===== src/rtl/nbyn_traffic_pe_pkg.sv =====
// Shared packet field layout, widths and FSM state type for the nbyn traffic PE.
// Field macros are guarded so another file can define the same layout without a clash.
`ifndef NBYN_PACKET_FIELDS
`define NBYN_PACKET_FIELDS
`define X_SIZE 2
`define Y_SIZE 2
`define DATA_WIDTH 32
`define SEQ_WIDTH 16
`define TOTAL_WIDTH (`X_SIZE + `Y_SIZE + `DATA_WIDTH)
`define X_LSB 0
`define Y_LSB `X_SIZE
`define DATA_LSB (`X_SIZE + `Y_SIZE)
`endif

package nbyn_traffic_pe_pkg;

  localparam int X_W     = `X_SIZE;
  localparam int Y_W     = `Y_SIZE;
  localparam int DATA_W  = `DATA_WIDTH;
  localparam int SEQ_W   = `SEQ_WIDTH;
  localparam int TOTAL_W = `TOTAL_WIDTH;
  localparam int Y_LSB   = `Y_LSB;
  localparam int D_LSB   = `DATA_LSB;

  typedef enum logic [2:0] {
    S_IDLE,
    S_LOAD,
    S_SEND,
    S_GAP,
    S_DONE
  } pe_state_t;

  // Payload is {src x, src y, seq}, zero-extended on the MSB side.
  function automatic logic [DATA_W-1:0] make_payload(input logic [X_W-1:0]   x,
                                                     input logic [Y_W-1:0]   y,
                                                     input logic [SEQ_W-1:0] seq);
    return DATA_W'({x, y, seq});
  endfunction

endpackage


===== src/rtl/nbyn_traffic_pe_dest.sv =====
// Round-robin destination pointer over the mesh, flagging when it points at this node.
module nbyn_dest_gen
  import nbyn_traffic_pe_pkg::*;
#(
  parameter int X_SIZE  = 4,
  parameter int Y_SIZE  = 4,
  parameter int x_coord = 0,
  parameter int y_coord = 0
) (
  input  logic           clk,
  input  logic           rstn,
  input  logic           advance,
  output logic [X_W-1:0] dx,
  output logic [Y_W-1:0] dy,
  output logic           is_self
);

  // A 1x1 mesh has no legal destination, so the self-skip would never terminate.
  if (X_SIZE * Y_SIZE == 1) begin : g_bad_mesh
    $error("nbyn_dest_gen: X_SIZE*Y_SIZE==1 leaves no destination other than this node");
  end

  always_ff @(posedge clk) begin
    if (!rstn) begin
      dx <= '0;
      dy <= '0;
    end else if (advance) begin
      if (dx == X_W'(X_SIZE - 1)) begin
        dx <= '0;
        dy <= (dy == Y_W'(Y_SIZE - 1)) ? '0 : dy + Y_W'(1);
      end else begin
        dx <= dx + X_W'(1);
      end
    end
  end

  assign is_self = (dx == X_W'(x_coord)) && (dy == Y_W'(y_coord));

endmodule


===== src/rtl/nbyn_traffic_pe.sv =====
// Traffic-generating PE for an nbyn mesh tile: injects a burst of round-robin packets
// and sinks/validates every packet the switch ejects to this node.
module nbyn_traffic_pe
  import nbyn_traffic_pe_pkg::*;
#(
  parameter int x_coord  = 0,
  parameter int y_coord  = 0,
  parameter int X_SIZE   = 4,
  parameter int Y_SIZE   = 4,
  parameter int NUM_PKTS = 16,
  parameter int GAP      = 2
) (
  input  logic               clk,
  input  logic               rstn,
  input  logic               i_start,
  input  logic [TOTAL_W-1:0] i_data,
  input  logic               i_valid,
  input  logic               i_ready,
  output logic [TOTAL_W-1:0] o_data,
  output logic               o_valid,
  output logic [15:0]        o_tx_count,
  output logic [15:0]        o_rx_count,
  output logic               o_err,
  output logic               o_done
);

  pe_state_t          state, state_n;
  logic [SEQ_W-1:0]   seq, seq_n;
  logic [15:0]        gap_cnt, gap_cnt_n;
  logic [15:0]        tx_count_n;
  logic [TOTAL_W-1:0] data_n;
  logic               valid_n, done_n, advance;
  logic [X_W-1:0]     dx;
  logic [Y_W-1:0]     dy;
  logic               is_self;

  nbyn_dest_gen #(
    .X_SIZE  (X_SIZE),
    .Y_SIZE  (Y_SIZE),
    .x_coord (x_coord),
    .y_coord (y_coord)
  ) u_dest (
    .clk     (clk),
    .rstn    (rstn),
    .advance (advance),
    .dx      (dx),
    .dy      (dy),
    .is_self (is_self)
  );

  always_ff @(posedge clk) begin
    if (!rstn) begin
      state      <= S_IDLE;
      seq        <= '0;
      gap_cnt    <= '0;
      o_tx_count <= '0;
      o_data     <= '0;
      o_valid    <= 1'b0;
      o_done     <= 1'b0;
    end else begin
      state      <= state_n;
      seq        <= seq_n;
      gap_cnt    <= gap_cnt_n;
      o_tx_count <= tx_count_n;
      o_data     <= data_n;
      o_valid    <= valid_n;
      o_done     <= done_n;
    end
  end

  // o_valid is dropped on every transfer, so a stale packet is never offered twice.
  always_comb begin
    state_n    = state;
    seq_n      = seq;
    gap_cnt_n  = gap_cnt;
    tx_count_n = o_tx_count;
    data_n     = o_data;
    valid_n    = o_valid;
    done_n     = o_done;
    advance    = 1'b0;
    case (state)
      S_IDLE, S_DONE: begin
        if (i_start) begin
          state_n    = S_LOAD;
          done_n     = 1'b0;
          tx_count_n = '0;
          seq_n      = '0;
        end
      end
      S_LOAD: begin
        if (is_self) begin
          advance = 1'b1;
        end else begin
          data_n  = {make_payload(X_W'(x_coord), Y_W'(y_coord), seq), dy, dx};
          valid_n = 1'b1;
          state_n = S_SEND;
        end
      end
      S_SEND: begin
        if (i_ready) begin
          tx_count_n = o_tx_count + 16'd1;
          seq_n      = seq + SEQ_W'(1);
          advance    = 1'b1;
          valid_n    = 1'b0;
          gap_cnt_n  = '0;
          if (o_tx_count == 16'(NUM_PKTS - 1)) begin
            done_n  = 1'b1;
            state_n = S_DONE;
          end else if (GAP == 0) begin
            state_n = S_LOAD;
          end else begin
            state_n = S_GAP;
          end
        end
      end
      S_GAP: begin
        if (gap_cnt == 16'(GAP - 1)) begin
          state_n = S_LOAD;
        end else begin
          gap_cnt_n = gap_cnt + 16'd1;
        end
      end
      default: state_n = S_IDLE;
    endcase
  end

  logic unused_rx_payload;
  assign unused_rx_payload = ^i_data[TOTAL_W-1:D_LSB];

  // The switch has no PE-side backpressure, so the sink accepts every valid cycle.
  always_ff @(posedge clk) begin
    if (!rstn) begin
      o_rx_count <= '0;
      o_err      <= 1'b0;
    end else if (i_valid) begin
      if (o_rx_count != 16'hFFFF) begin
        o_rx_count <= o_rx_count + 16'd1;
      end
      if ((i_data[X_W-1:0] != X_W'(x_coord)) ||
          (i_data[Y_LSB+Y_W-1:Y_LSB] != Y_W'(y_coord))) begin
        o_err <= 1'b1;
      end
    end
  end

endmodule


===== config.mk =====
export PLATFORM = asap7
export DESIGN_NAME = nbyn_traffic_pe
export DESIGN_NICKNAME = d
export VERILOG_FILES = /design/src/rtl/nbyn_traffic_pe_pkg.sv /design/src/rtl/nbyn_traffic_pe_dest.sv /design/src/rtl/nbyn_traffic_pe.sv
export SDC_FILE = /design/constraint.sdc
export NUM_CORES = 1
export LEC_CHECK = 0
export ABC_AREA = 1
export BUFFER_PORTS_ARGS = -buffer_cell BUFx2_ASAP7_75t_R
export CAP_MARGIN = 40
export CORE_ASPECT_RATIO = 1.25
export CORE_MARGIN = 2.5
export CORE_UTILIZATION = 55
export CORNER = BC
export DETAILED_ROUTE_END_ITERATION = 16
export GPL_TIMING_DRIVEN = 0
export PLACE_DENSITY = 0.9
export SLEW_MARGIN = 5
export SYNTH_ARGS = -nofsm -noshare
export SYNTH_HDL_FRONTEND = slang
export SYNTH_HIERARCHICAL = 1
export SYNTH_MINIMUM_KEEP_SIZE = 0
export SYNTH_SLANG_ARGS = --single-unit
export TNS_END_PERCENT = 20

===== constraint.sdc =====
# times in ps, capacitances in fF
create_clock -name clk -period 265 [get_ports clk]
set_input_delay 13.25 -clock clk [delete_from_list [all_inputs] [get_ports clk]]
set_output_delay 13.25 -clock clk [all_outputs]
set_load 5 [all_outputs]

## Yosys cells after proc, flatten, opt, wreduce, memory -nomap -nowiden

Index checks and enable logic that the tools add are counted.

| operators by class | value |
|---|---|
| add/sub/neg operators | 6 |
| shift operators | 0 |
| reduce and logical (&&, ||, !) cells | 20 |
| divide/modulo/power cells | 0 |
| multiplexer cells | 26 |
| order comparisons | 0 |
| bitwise logic cells | 1 |
| equal/unequal tests | 15 |
| $mul | 0 |

Operator list:

| cell | count |
|---|---|
| one-hot mux 16 bit (2 select lines) | 3 |
| two-way mux 16 bit | 5 |
| adder 16 x 1 -> 16 bit, second input constant | 4 |
| equality test 16 x 1 -> 1 bit, second input constant | 1 |
| equality test 16 x 4 -> 1 bit, second input constant | 1 |
| != test 16 bit, second input constant | 1 |
| two-way mux 3 bit | 5 |
| != test 2 bit, second input constant | 6 |
| one-hot mux 3 bit (4 select lines) | 1 |
| nonzero test 2 bit | 5 |
| AND reduction 3 bit | 3 |
| AND reduction 2 bit | 4 |
| AND reduction 4 bit | 2 |
| two-way mux 1 bit | 7 |
| equality test 3 x 2 -> 1 bit, second input constant | 2 |
| one-hot mux 1 bit (2 select lines) | 3 |
| adder 2 x 1 -> 2 bit, second input constant | 2 |
| equality test 2 bit, second input constant | 2 |
| logical NOT 2 bit | 2 |
| two-way mux 2 bit | 2 |
| equality test 3 x 1 -> 1 bit, second input constant | 1 |
| equality test 3 bit, second input constant | 1 |
| logical NOT 3 bit | 1 |
| OR reduction 2 bit | 1 |
| other kinds (3) | 3 |

| storage, ports and cells | value |
|---|---|
| word-level logic and storage cells | 79 |
| memories kept | 0 |
| memory bits (read-only) | 0 |
| output and inout bits | 71 |
| flip-flop bits (word level) | 94 |
| bits in latches | 0 |
| memory bits (writable) | 0 |

## Logic depth before layout (Yosys ltp)

Gate-level depths: netlist of run 1.

| depth | value |
|---|---|
| word-level depth | 5 |
| gate-level depth with buffers | 9 |
| mapped depth without buffers | 8 |

## Modules after synthesis

The synthesis of run 1 kept the hierarchy.

By module, submodules not included:

| module | times used | area an instance (µm²) | sequential area each (µm²) | cells an instance |
|---|---|---|---|---|
| nbyn_traffic_pe | 1 | 82.071 | 26.244 | 711 |
| nbyn_dest_gen | 1 | 3.310 | 1.166 | 26 |

## Worst setup path before layout of run 1

OpenSTA, ideal clock, no wires.

| path | value |
|---|---|
| path type | reg-to-reg |
| from | register u_dest.dx[0] |
| to | register u_dest.dx[0] |
| period minus slack after synthesis | 201.1 ps |
| required time | 249.7 ps |
| setup time | 15.3 ps |
| stages on the path, launching flop included | 8 |
| data arrival time | 185.8 ps |
| path buffers | 0 |
| path slack | 63.9 ps |
| cell sequence | DFFHQNx1 AND4x2 INVx1 NOR3x1 AO21x1 INVx1 NAND2x1 AND3x1 |

| between the ends | value |
|---|---|
| longest elaborated chain between the ends | 4 |
| elaborated cells between the ends (all ways) | 7 |
| classes of those cells | 1 x add/sub; 1 x eq/ne; 3 x mux; 2 x reduce/logical |

Ends and longest elaborated chain:

| item | RTL line | source |
|---|---|---|
| start: declaration | nbyn_traffic_pe_dest.sv:13 | `output logic [X_W-1:0] dx,` |
| start signal: assignment | nbyn_traffic_pe_dest.sv:32 | `dx <= dx + X_W'(1);` |
| logical NOT 2 bit | nbyn_traffic_pe_dest.sv:37 | `assign is_self = (dx == X_W'(x_coord)) && (dy == Y_W'(y_coord));` |
| logical AND 1 bit | nbyn_traffic_pe_dest.sv:37 |  |
| net is_self | nbyn_traffic_pe.sv:35 | `logic is_self;` |
| two-way mux 1 bit | nbyn_traffic_pe.sv:91 | `if (is_self) begin` |
| one-hot mux 1 bit (2 select lines) | nbyn_traffic_pe.sv:81 | `case (state)` |
| net advance | nbyn_traffic_pe.sv:32 | `logic valid_n, done_n, advance;` |

The timed path passes the listed nets, and every way through them passes these cells.
A chain may end at the register's enable or synchronous reset.

## Worst setup path after layout of run 1

Ends and elaborated chain as after synthesis.

==> flow_metrics.py, run 1 <==
metrics = {
    "status": {
        "status": "finished clean",
    },
    "yosys": {
        "ys_ff_latch": 94,
        "yosysSeqAreaShare_pct": 32.1,
        "synth_top_area_share_pct": 32.1,
        "syn-instance-count": 737,
        "syn_area_per_cell_sq_um": 0.116,
        "yosysMostFrequentCell": "INVx1",
        "synthTopCellsByArea": "DFFHQNx1, NAND2x1, NOR2x1",
        "synth_top_area_cell": "DFFHQNx1",
        "syn-cell-area_sq_um": 85.4,
        "synthFlopType": "DFFHQNx1",
        "yosysUniqueCellTypes": 29,
        "async_flop_share_pct": 0,
        "synth_common_cells": "INVx1, NAND2x1, NOR2x1",
        "synth.yosys.warnings": 33,
    },
    "routing": {
        "dr_total_vias": 5816,
        "wl_per_cell_microns": 1.75,
        "routed_wl_microns": 1640,
        "viasPerCell": 6.21,
        "drt_iter0_drc": 90,
        "drc": 0,
        "final_antenna_net_count": 0,
        "drt_first_pass_iters": 4,
    },
    "sta": {
        "slew_headroom_pct": 75.3,
        "hold_viol": 0,
        "period_share_pct": 83.5,
        "tightestPinTransition_ps": 79.0,
        "final.min_clock_period_ps": 221,
        "slew_violations": 0,
        "rsz0062_at_grt": "no",
        "timing.fmax_mhz": 4520,
        "final.setup.tns_ps": 0,
        "setup_violations": 0,
        "clock_skew_ps": 4.21,
    },
    "clocking": {
        "cts_tree": "built",
        "path_clk_slew_ps": 23,
        "cts_root_buf": "BUFx4",
        "cts_sinks": 94,
        "htree_levels": 3,
        "clkLatencyLatePin_ps": 50,
        "cts_buffer_depth": 2,
        "cts_made_buffers": 9,
    },
    "final_layout": {
        "instances_no_fill": 937,
        "diodes": 0,
        "fill_cells": 781,
        "register_area_sq_um": 27.4,
        "multi_input_area_sq_um": 49.0,
        "syn_to_final_growth_pct": 12.6,
        "final_nets": 873,
        "drive_gt1_share_pct": 28.1,
    },
    "floorplanning": {
        "rows": 50,
        "die_area_sq_um": 306,
        "io_pins": 112,
        "start_util_pct": 57.1,
        "fp.dieH_microns": 18.9,
        "core_sq_um": 149,
        "die_x_microns": 16.1,
    },
    "power": {
        "p_int_mw": 0.925,
        "p_clk_share_pct": 24.7,
        "p_total_mw": 1.45,
        "peakVddDrop_mv": 5.07,
        "leakagePower_nw": 59.2,
        "seq_power_share_pct": 43.2,
        "net-switching-power_mw": 0.529,
        "power.density_nw_per_um2": 15100,
        "switching_share_pct": 36.4,
        "p_comb_share_pct": 32.2,
    },
    "worst_setup_path": {
        "startpoint_type": "register",
        "critPathCaptureType": "register",
        "critPathMaxFanout": 5,
        "rr_startpoint": "u_dest/dx[0]",
        "cp.required_ps": 310,
        "crit_start": "u_dest/dx[0]",
        "crit_arrival_ps": 267,
        "crit_type": "register to register",
    },
    "placed_design": {
        "place.port_buffers": 63,
        "gp_congestion": 0.533,
        "dpl.hpwl_microns": 1290,
        "dp_cells": 915,
    },
    "grt": {
        "grt_pass1_wl_microns": 2690,
        "track_usage_pct": 6.57,
        "grt-ovfl-total": 0,
        "grt_pass1_vias": 5556,
        "grt_max_degree": 17,
    },
    "hold_path": {
        "min_path_type": "primary input to register",
        "hold_path.startpoint": "i_start",
    },
    "flow_run": {
        "drv_cap": 0,
    },
}
==> metal layers <==
layer  global-route usage, %  share of wire, %  wire length [microns]  vias up
M1                         -                 -                      -     2461
M6                         0                 0                      0        0
M3                      13.6                50                    824      233
M4                      3.27                10                    168       51
M7                         0                 0                      0        -
M5                      1.48               2.7                     44        0
M2                      13.5                37                    605     3071
==> area by class of cell <==
type	instances	area share (%)
buffer	46	3.72
clock buffer	12	1.56
clock inverter	4	0.682
inverter	120	5.57
multi-input combinational	476	51.0
sequential	94	28.5
tap	100	3.03
tie	16	0.728
timing repair buffer	69	5.23
==> logic make-up (layout without fill, tap and decap cells) <==
kind of cell / after synthesis / in the layout / share of synthesized area, %
flops: 94 / 94 / 32.1
compound gates: 153 / 153 / 19.3
xor+xnor: 3 / 3 / 0.564
buf+inv: 166 / 251 / 10.5
other cells: 1 / 16 / 0.0512
simple gates: 320 / 320 / 37.5
==> placed cells by master (no fill, tap or decap) <==
master	Yosys	final
NAND3x1	35	35
NOR2x1	100	100
CKINVDCx6p67	0	1
INVx2	4	4
OA21x2	52	52
OR3x1	2	2
NOR3x1	9	9
AOI21x1	39	39
NAND2x2	6	6
BUFx24	0	1
INVx4	1	1
OR4x1	2	2
TIELOx1	1	16
AO21x1	29	29
AND4x2	1	1
BUFx3	5	5
DFFHQNx1	94	94
AND4x1	5	5
NOR2x2	4	4
BUFx6f	2	2
OA211x2	2	2
INVx5	0	3
AND3x4	1	1
AND2x2	29	29
BUFx2	39	110
AND3x1	17	17
NAND2x1	108	108
BUFx4	0	9
XOR2x2	3	3
AND3x2	1	1
OAI21x1	27	27
AOI211x1	4	4
INVx1	115	115
==> repair_timing <==
item | 4_1_cts | 5_1_grt
endpoints found under the hold margin | 5 | 0
setup buffers | 0 | 0
resized for setup | 0 | 0
hold buffers | 6 | 0
endpoints found under the setup margin | 0 | 0
==> worst paths after layout <==
| kind | cells past startpoint | slack, ps | endpoint |
|---|---|---|---|
| min | 4 | 5 | seq[7] |
| min reg2reg | 1 | 36 | o_done |
| max | 8 | 44 | u_dest/dx[0] |
| max reg2reg | 8 | 44 | u_dest/dx[0] |
==> power groups by stage <==
stage	sequential, mW	combinational (mW)	clock (mW)
detailed placement	0.651	0.464	0
global placement	0.650	0.460	0
floorplan	0.648	0.394	0
finish	0.628	0.467	0.358
global route	0.630	0.488	0.375
CTS	0.628	0.470	0.360
==> critical path: stages (launching register included) <==
cell	delay, ps
DFFHQNx1	63
AND4x2	33
INVx1	11
NOR3x1	18
AO21x1	28
INVx1	17
NAND2x1	10
AND3x1	19
BUFx2	13
==> through the flow <==
stage / area (sq um) / hold WS [ps] / setup WS [ps] / util (%)
after floorplan: 86.0 / 13.8 / 63.9 / -
after CTS: 96.1 / 3.63 / 45.6 / 64.3
after detailed placement: 93.5 / 30.8 / 53.3 / 62.6
final: 96.1 / 5.47 / 43.6 / 64.3
after global placement: 93.5 / 30.5 / 53.9 / 62.6
after global routing: 96.1 / 3.74 / 38.8 / 64.3
==> registers in the layout (all words and copies together), names as in the netlist <==
| name | cells |
|---|---|
| o_valid | 1 |
| gap_cnt | 16 |
| seq | 16 |
| o_err | 1 |
| u_dest/dy | 2 |
| o_done | 1 |
| o_tx_count | 16 |
| u_dest/dx | 2 |
| state | 3 |
| o_data | 20 |
| o_rx_count | 16 |
Note: power is estimated with default switching activity, not from simulation.
==> inputs of run 2 (changes only) <==
ABC_AREA = 0   (was 1)
CORE_UTILIZATION = 51   (was 55)
clock period = 200 ps   (was 265 ps; I/O delays follow)
==> flow_metrics.py, run 2 <==
metrics = {
    "power": {
        "p_comb_share_pct": 29.2,
        "p_clk_share_pct": 27.6,
        "net-switching-power_mw": 0.610,
        "switching_share_pct": 32.2,
        "power.density_nw_per_um2": 22300,
        "peakVddDrop_mv": 8.96,
        "leakagePower_nw": 57.9,
        "p_int_mw": 1.29,
        "p_total_mw": 1.90,
        "seq_power_share_pct": 43.3,
    },
    "worst_setup_path": {
        "critPathMaxFanout": 5,
        "startpoint_type": "register",
        "crit_arrival_ps": 249,
        "crit_type": "register to register",
        "cp.required_ps": 239,
        "critPathCaptureType": "register",
    },
    "floorplanning": {
        "start_util_pct": 52.4,
        "io_pins": 112,
        "rows": 48,
        "die_x_microns": 15.6,
        "fp.dieH_microns": 18.2,
        "die_area_sq_um": 283,
        "core_sq_um": 136,
    },
    "yosys": {
        "async_flop_share_pct": 0,
        "synth_common_cells": "INVx1, DFFHQNx1, AND3x1",
        "synthFlopType": "DFFHQNx1",
        "yosysSeqAreaShare_pct": 38.5,
        "syn-cell-area_sq_um": 71.2,
        "syn_area_per_cell_sq_um": 0.120,
        "synth_top_area_cell": "DFFHQNx1",
        "syn-instance-count": 591,
        "synthTopCellsByArea": "DFFHQNx1, INVx1, AND3x1",
        "yosysMostFrequentCell": "INVx1",
        "ys_ff_latch": 94,
        "yosysUniqueCellTypes": 35,
        "synth.yosys.warnings": 33,
        "synth_top_area_share_pct": 38.5,
    },
    "sta": {
        "tightestPinTransition_ps": 55.4,
        "setup_violations": 9,
        "timing.fmax_mhz": 4770,
        "rsz0062_at_grt": "yes",
        "clock_skew_ps": 3.76,
        "final.min_clock_period_ps": 210,
        "slew_headroom_pct": 82.7,
        "slew_violations": 0,
        "hold_viol": 0,
        "period_share_pct": 105,
        "fin_ws_ps": -9.77,
    },
    "clocking": {
        "htree_levels": 3,
        "cts_tree": "built",
        "cts_root_buf": "BUFx4",
        "path_clk_slew_ps": 21,
        "cts_buffer_depth": 2,
        "clkLatencyLatePin_ps": 50,
        "cts_made_buffers": 9,
        "cts_sinks": 94,
    },
    "routing": {
        "routed_wl_microns": 1630,
        "drt_iter0_drc": 105,
        "dr_total_vias": 5614,
        "drt_first_pass_iters": 4,
        "drc": 0,
        "final_antenna_net_count": 0,
        "wl_per_cell_microns": 1.99,
        "viasPerCell": 6.87,
    },
    "placed_design": {
        "dpl.hpwl_microns": 1210,
        "gp_congestion": 0.539,
        "dp_cells": 765,
        "place.port_buffers": 63,
        "postPlaceCellArea_sq_um": 79.2,
    },
    "final_layout": {
        "diodes": 0,
        "final_cell_mix": "BUFx2, INVx1, DFFHQNx1",
        "regMostFlops": "o_data",
        "multi_input_area_sq_um": 36.0,
        "syn_to_final_growth_pct": 19.4,
        "fin_util_pct": 62.6,
        "final_area_sq_um": 85.0,
        "fill_cells": 657,
        "mostFrequentLayoutCell": "BUFx2",
        "register_area_sq_um": 27.5,
        "final_nets": 757,
        "drive_gt1_share_pct": 37.6,
        "instances_no_fill": 817,
        "largest_register_ffs": 20,
    },
    "grt": {
        "grt-ovfl-total": 0,
        "grt_pass1_wl_microns": 2580,
        "grt_pass1_vias": 5323,
        "track_usage_pct": 6.90,
        "grt_max_degree": 16,
    },
    "status": {
        "violations": "setup timing",
        "status": "complete, but fails checks",
    },
    "flow_run": {
        "drv_cap": 0,
    },
    "hold_path": {
        "min_path_type": "primary input to register",
    },
}
## run 2: final timing paths
kind / from / end / slack (ps) / depth (start not counted)
setup reg to reg: seq[2] / seq[14] / -10 / 5
hold reg to reg: o_valid / o_valid / 37 / 1
setup / recovery: seq[2] / seq[14] / -10 / 5
hold / removal: i_data[0] / o_err / 4 / 4
## run 2: power groups by stage
stage,clock [mW],sequential [mW],combinational (mW)
after floorplan,0,0.847,0.422
after global placement,0,0.850,0.502
after detailed placement,0,0.851,0.510
after CTS,0.524,0.819,0.545
after global routing,0.546,0.823,0.574
final,0.523,0.820,0.553
## run 2: area by class of cell
cell class	count	area share (%)
multi-input cells	351	42.4
flip-flops and latches	94	32.3
repair buffers	100	9.16
inverters	99	5.20
plain buffers	45	4.20
well taps	96	3.29
clock buffers	14	2.42
tie cells	16	0.823
clock inverters	2	0.223
## run 2: cells by family after synthesis
logic type | after synthesis | synth area share (%)
buffers and inverters | 145 | 10.9
AOI/OAI and AO/OA | 105 | 16.9
DFF | 94 | 38.5
other | 1 | 0.0615
xor gates and xnor gates | 9 | 2.03
and+or+nand+nor | 237 | 31.6
## run 2: per-layer routing
metal | global-route usage (%) | up-vias | part of all wire (%) | routed length [microns]
M4 | 2.39 | 53 | 10 | 167
M6 | 0 | 0 | 0 | 0
M3 | 15.1 | 346 | 52 | 853
M5 | 1.77 | 0 | 2.3 | 37
M7 | 0 | - | 0 | 0
M2 | 13.8 | 2968 | 35 | 570
M1 | - | 2247 | - | -
## run 2: through the flow
stage / hold WS (ps) / TNS (ps) / worst slack, ps
2_1_floorplan: 9.46 / -111 / -21.2
3_3_place_gp: 27.7 / -343 / -30.6
3_5_place_dp: 27.9 / -405 / -34.4
4_1_cts: 2.93 / -45.7 / -11.4
5_1_grt: 2.80 / -87.9 / -14.0
6_report: 3.74 / -40.9 / -9.77
## run 2: what timing repair did
action,4_1_cts,5_1_grt
pin swaps,20,14
hold buffers,7,0
setup buffers,25,6
setup endpoints to repair,30,21
gates resized for setup,18,6
hold endpoints to repair,9,0
cloned,0,0
## run 2: worst max-delay path: stages (launching register included)
cell      delay, ps
DFFHQNx1         44
OR4x1            37
OR5x1            34
OR5x1            44
OR4x1            32
OAI21x1           7
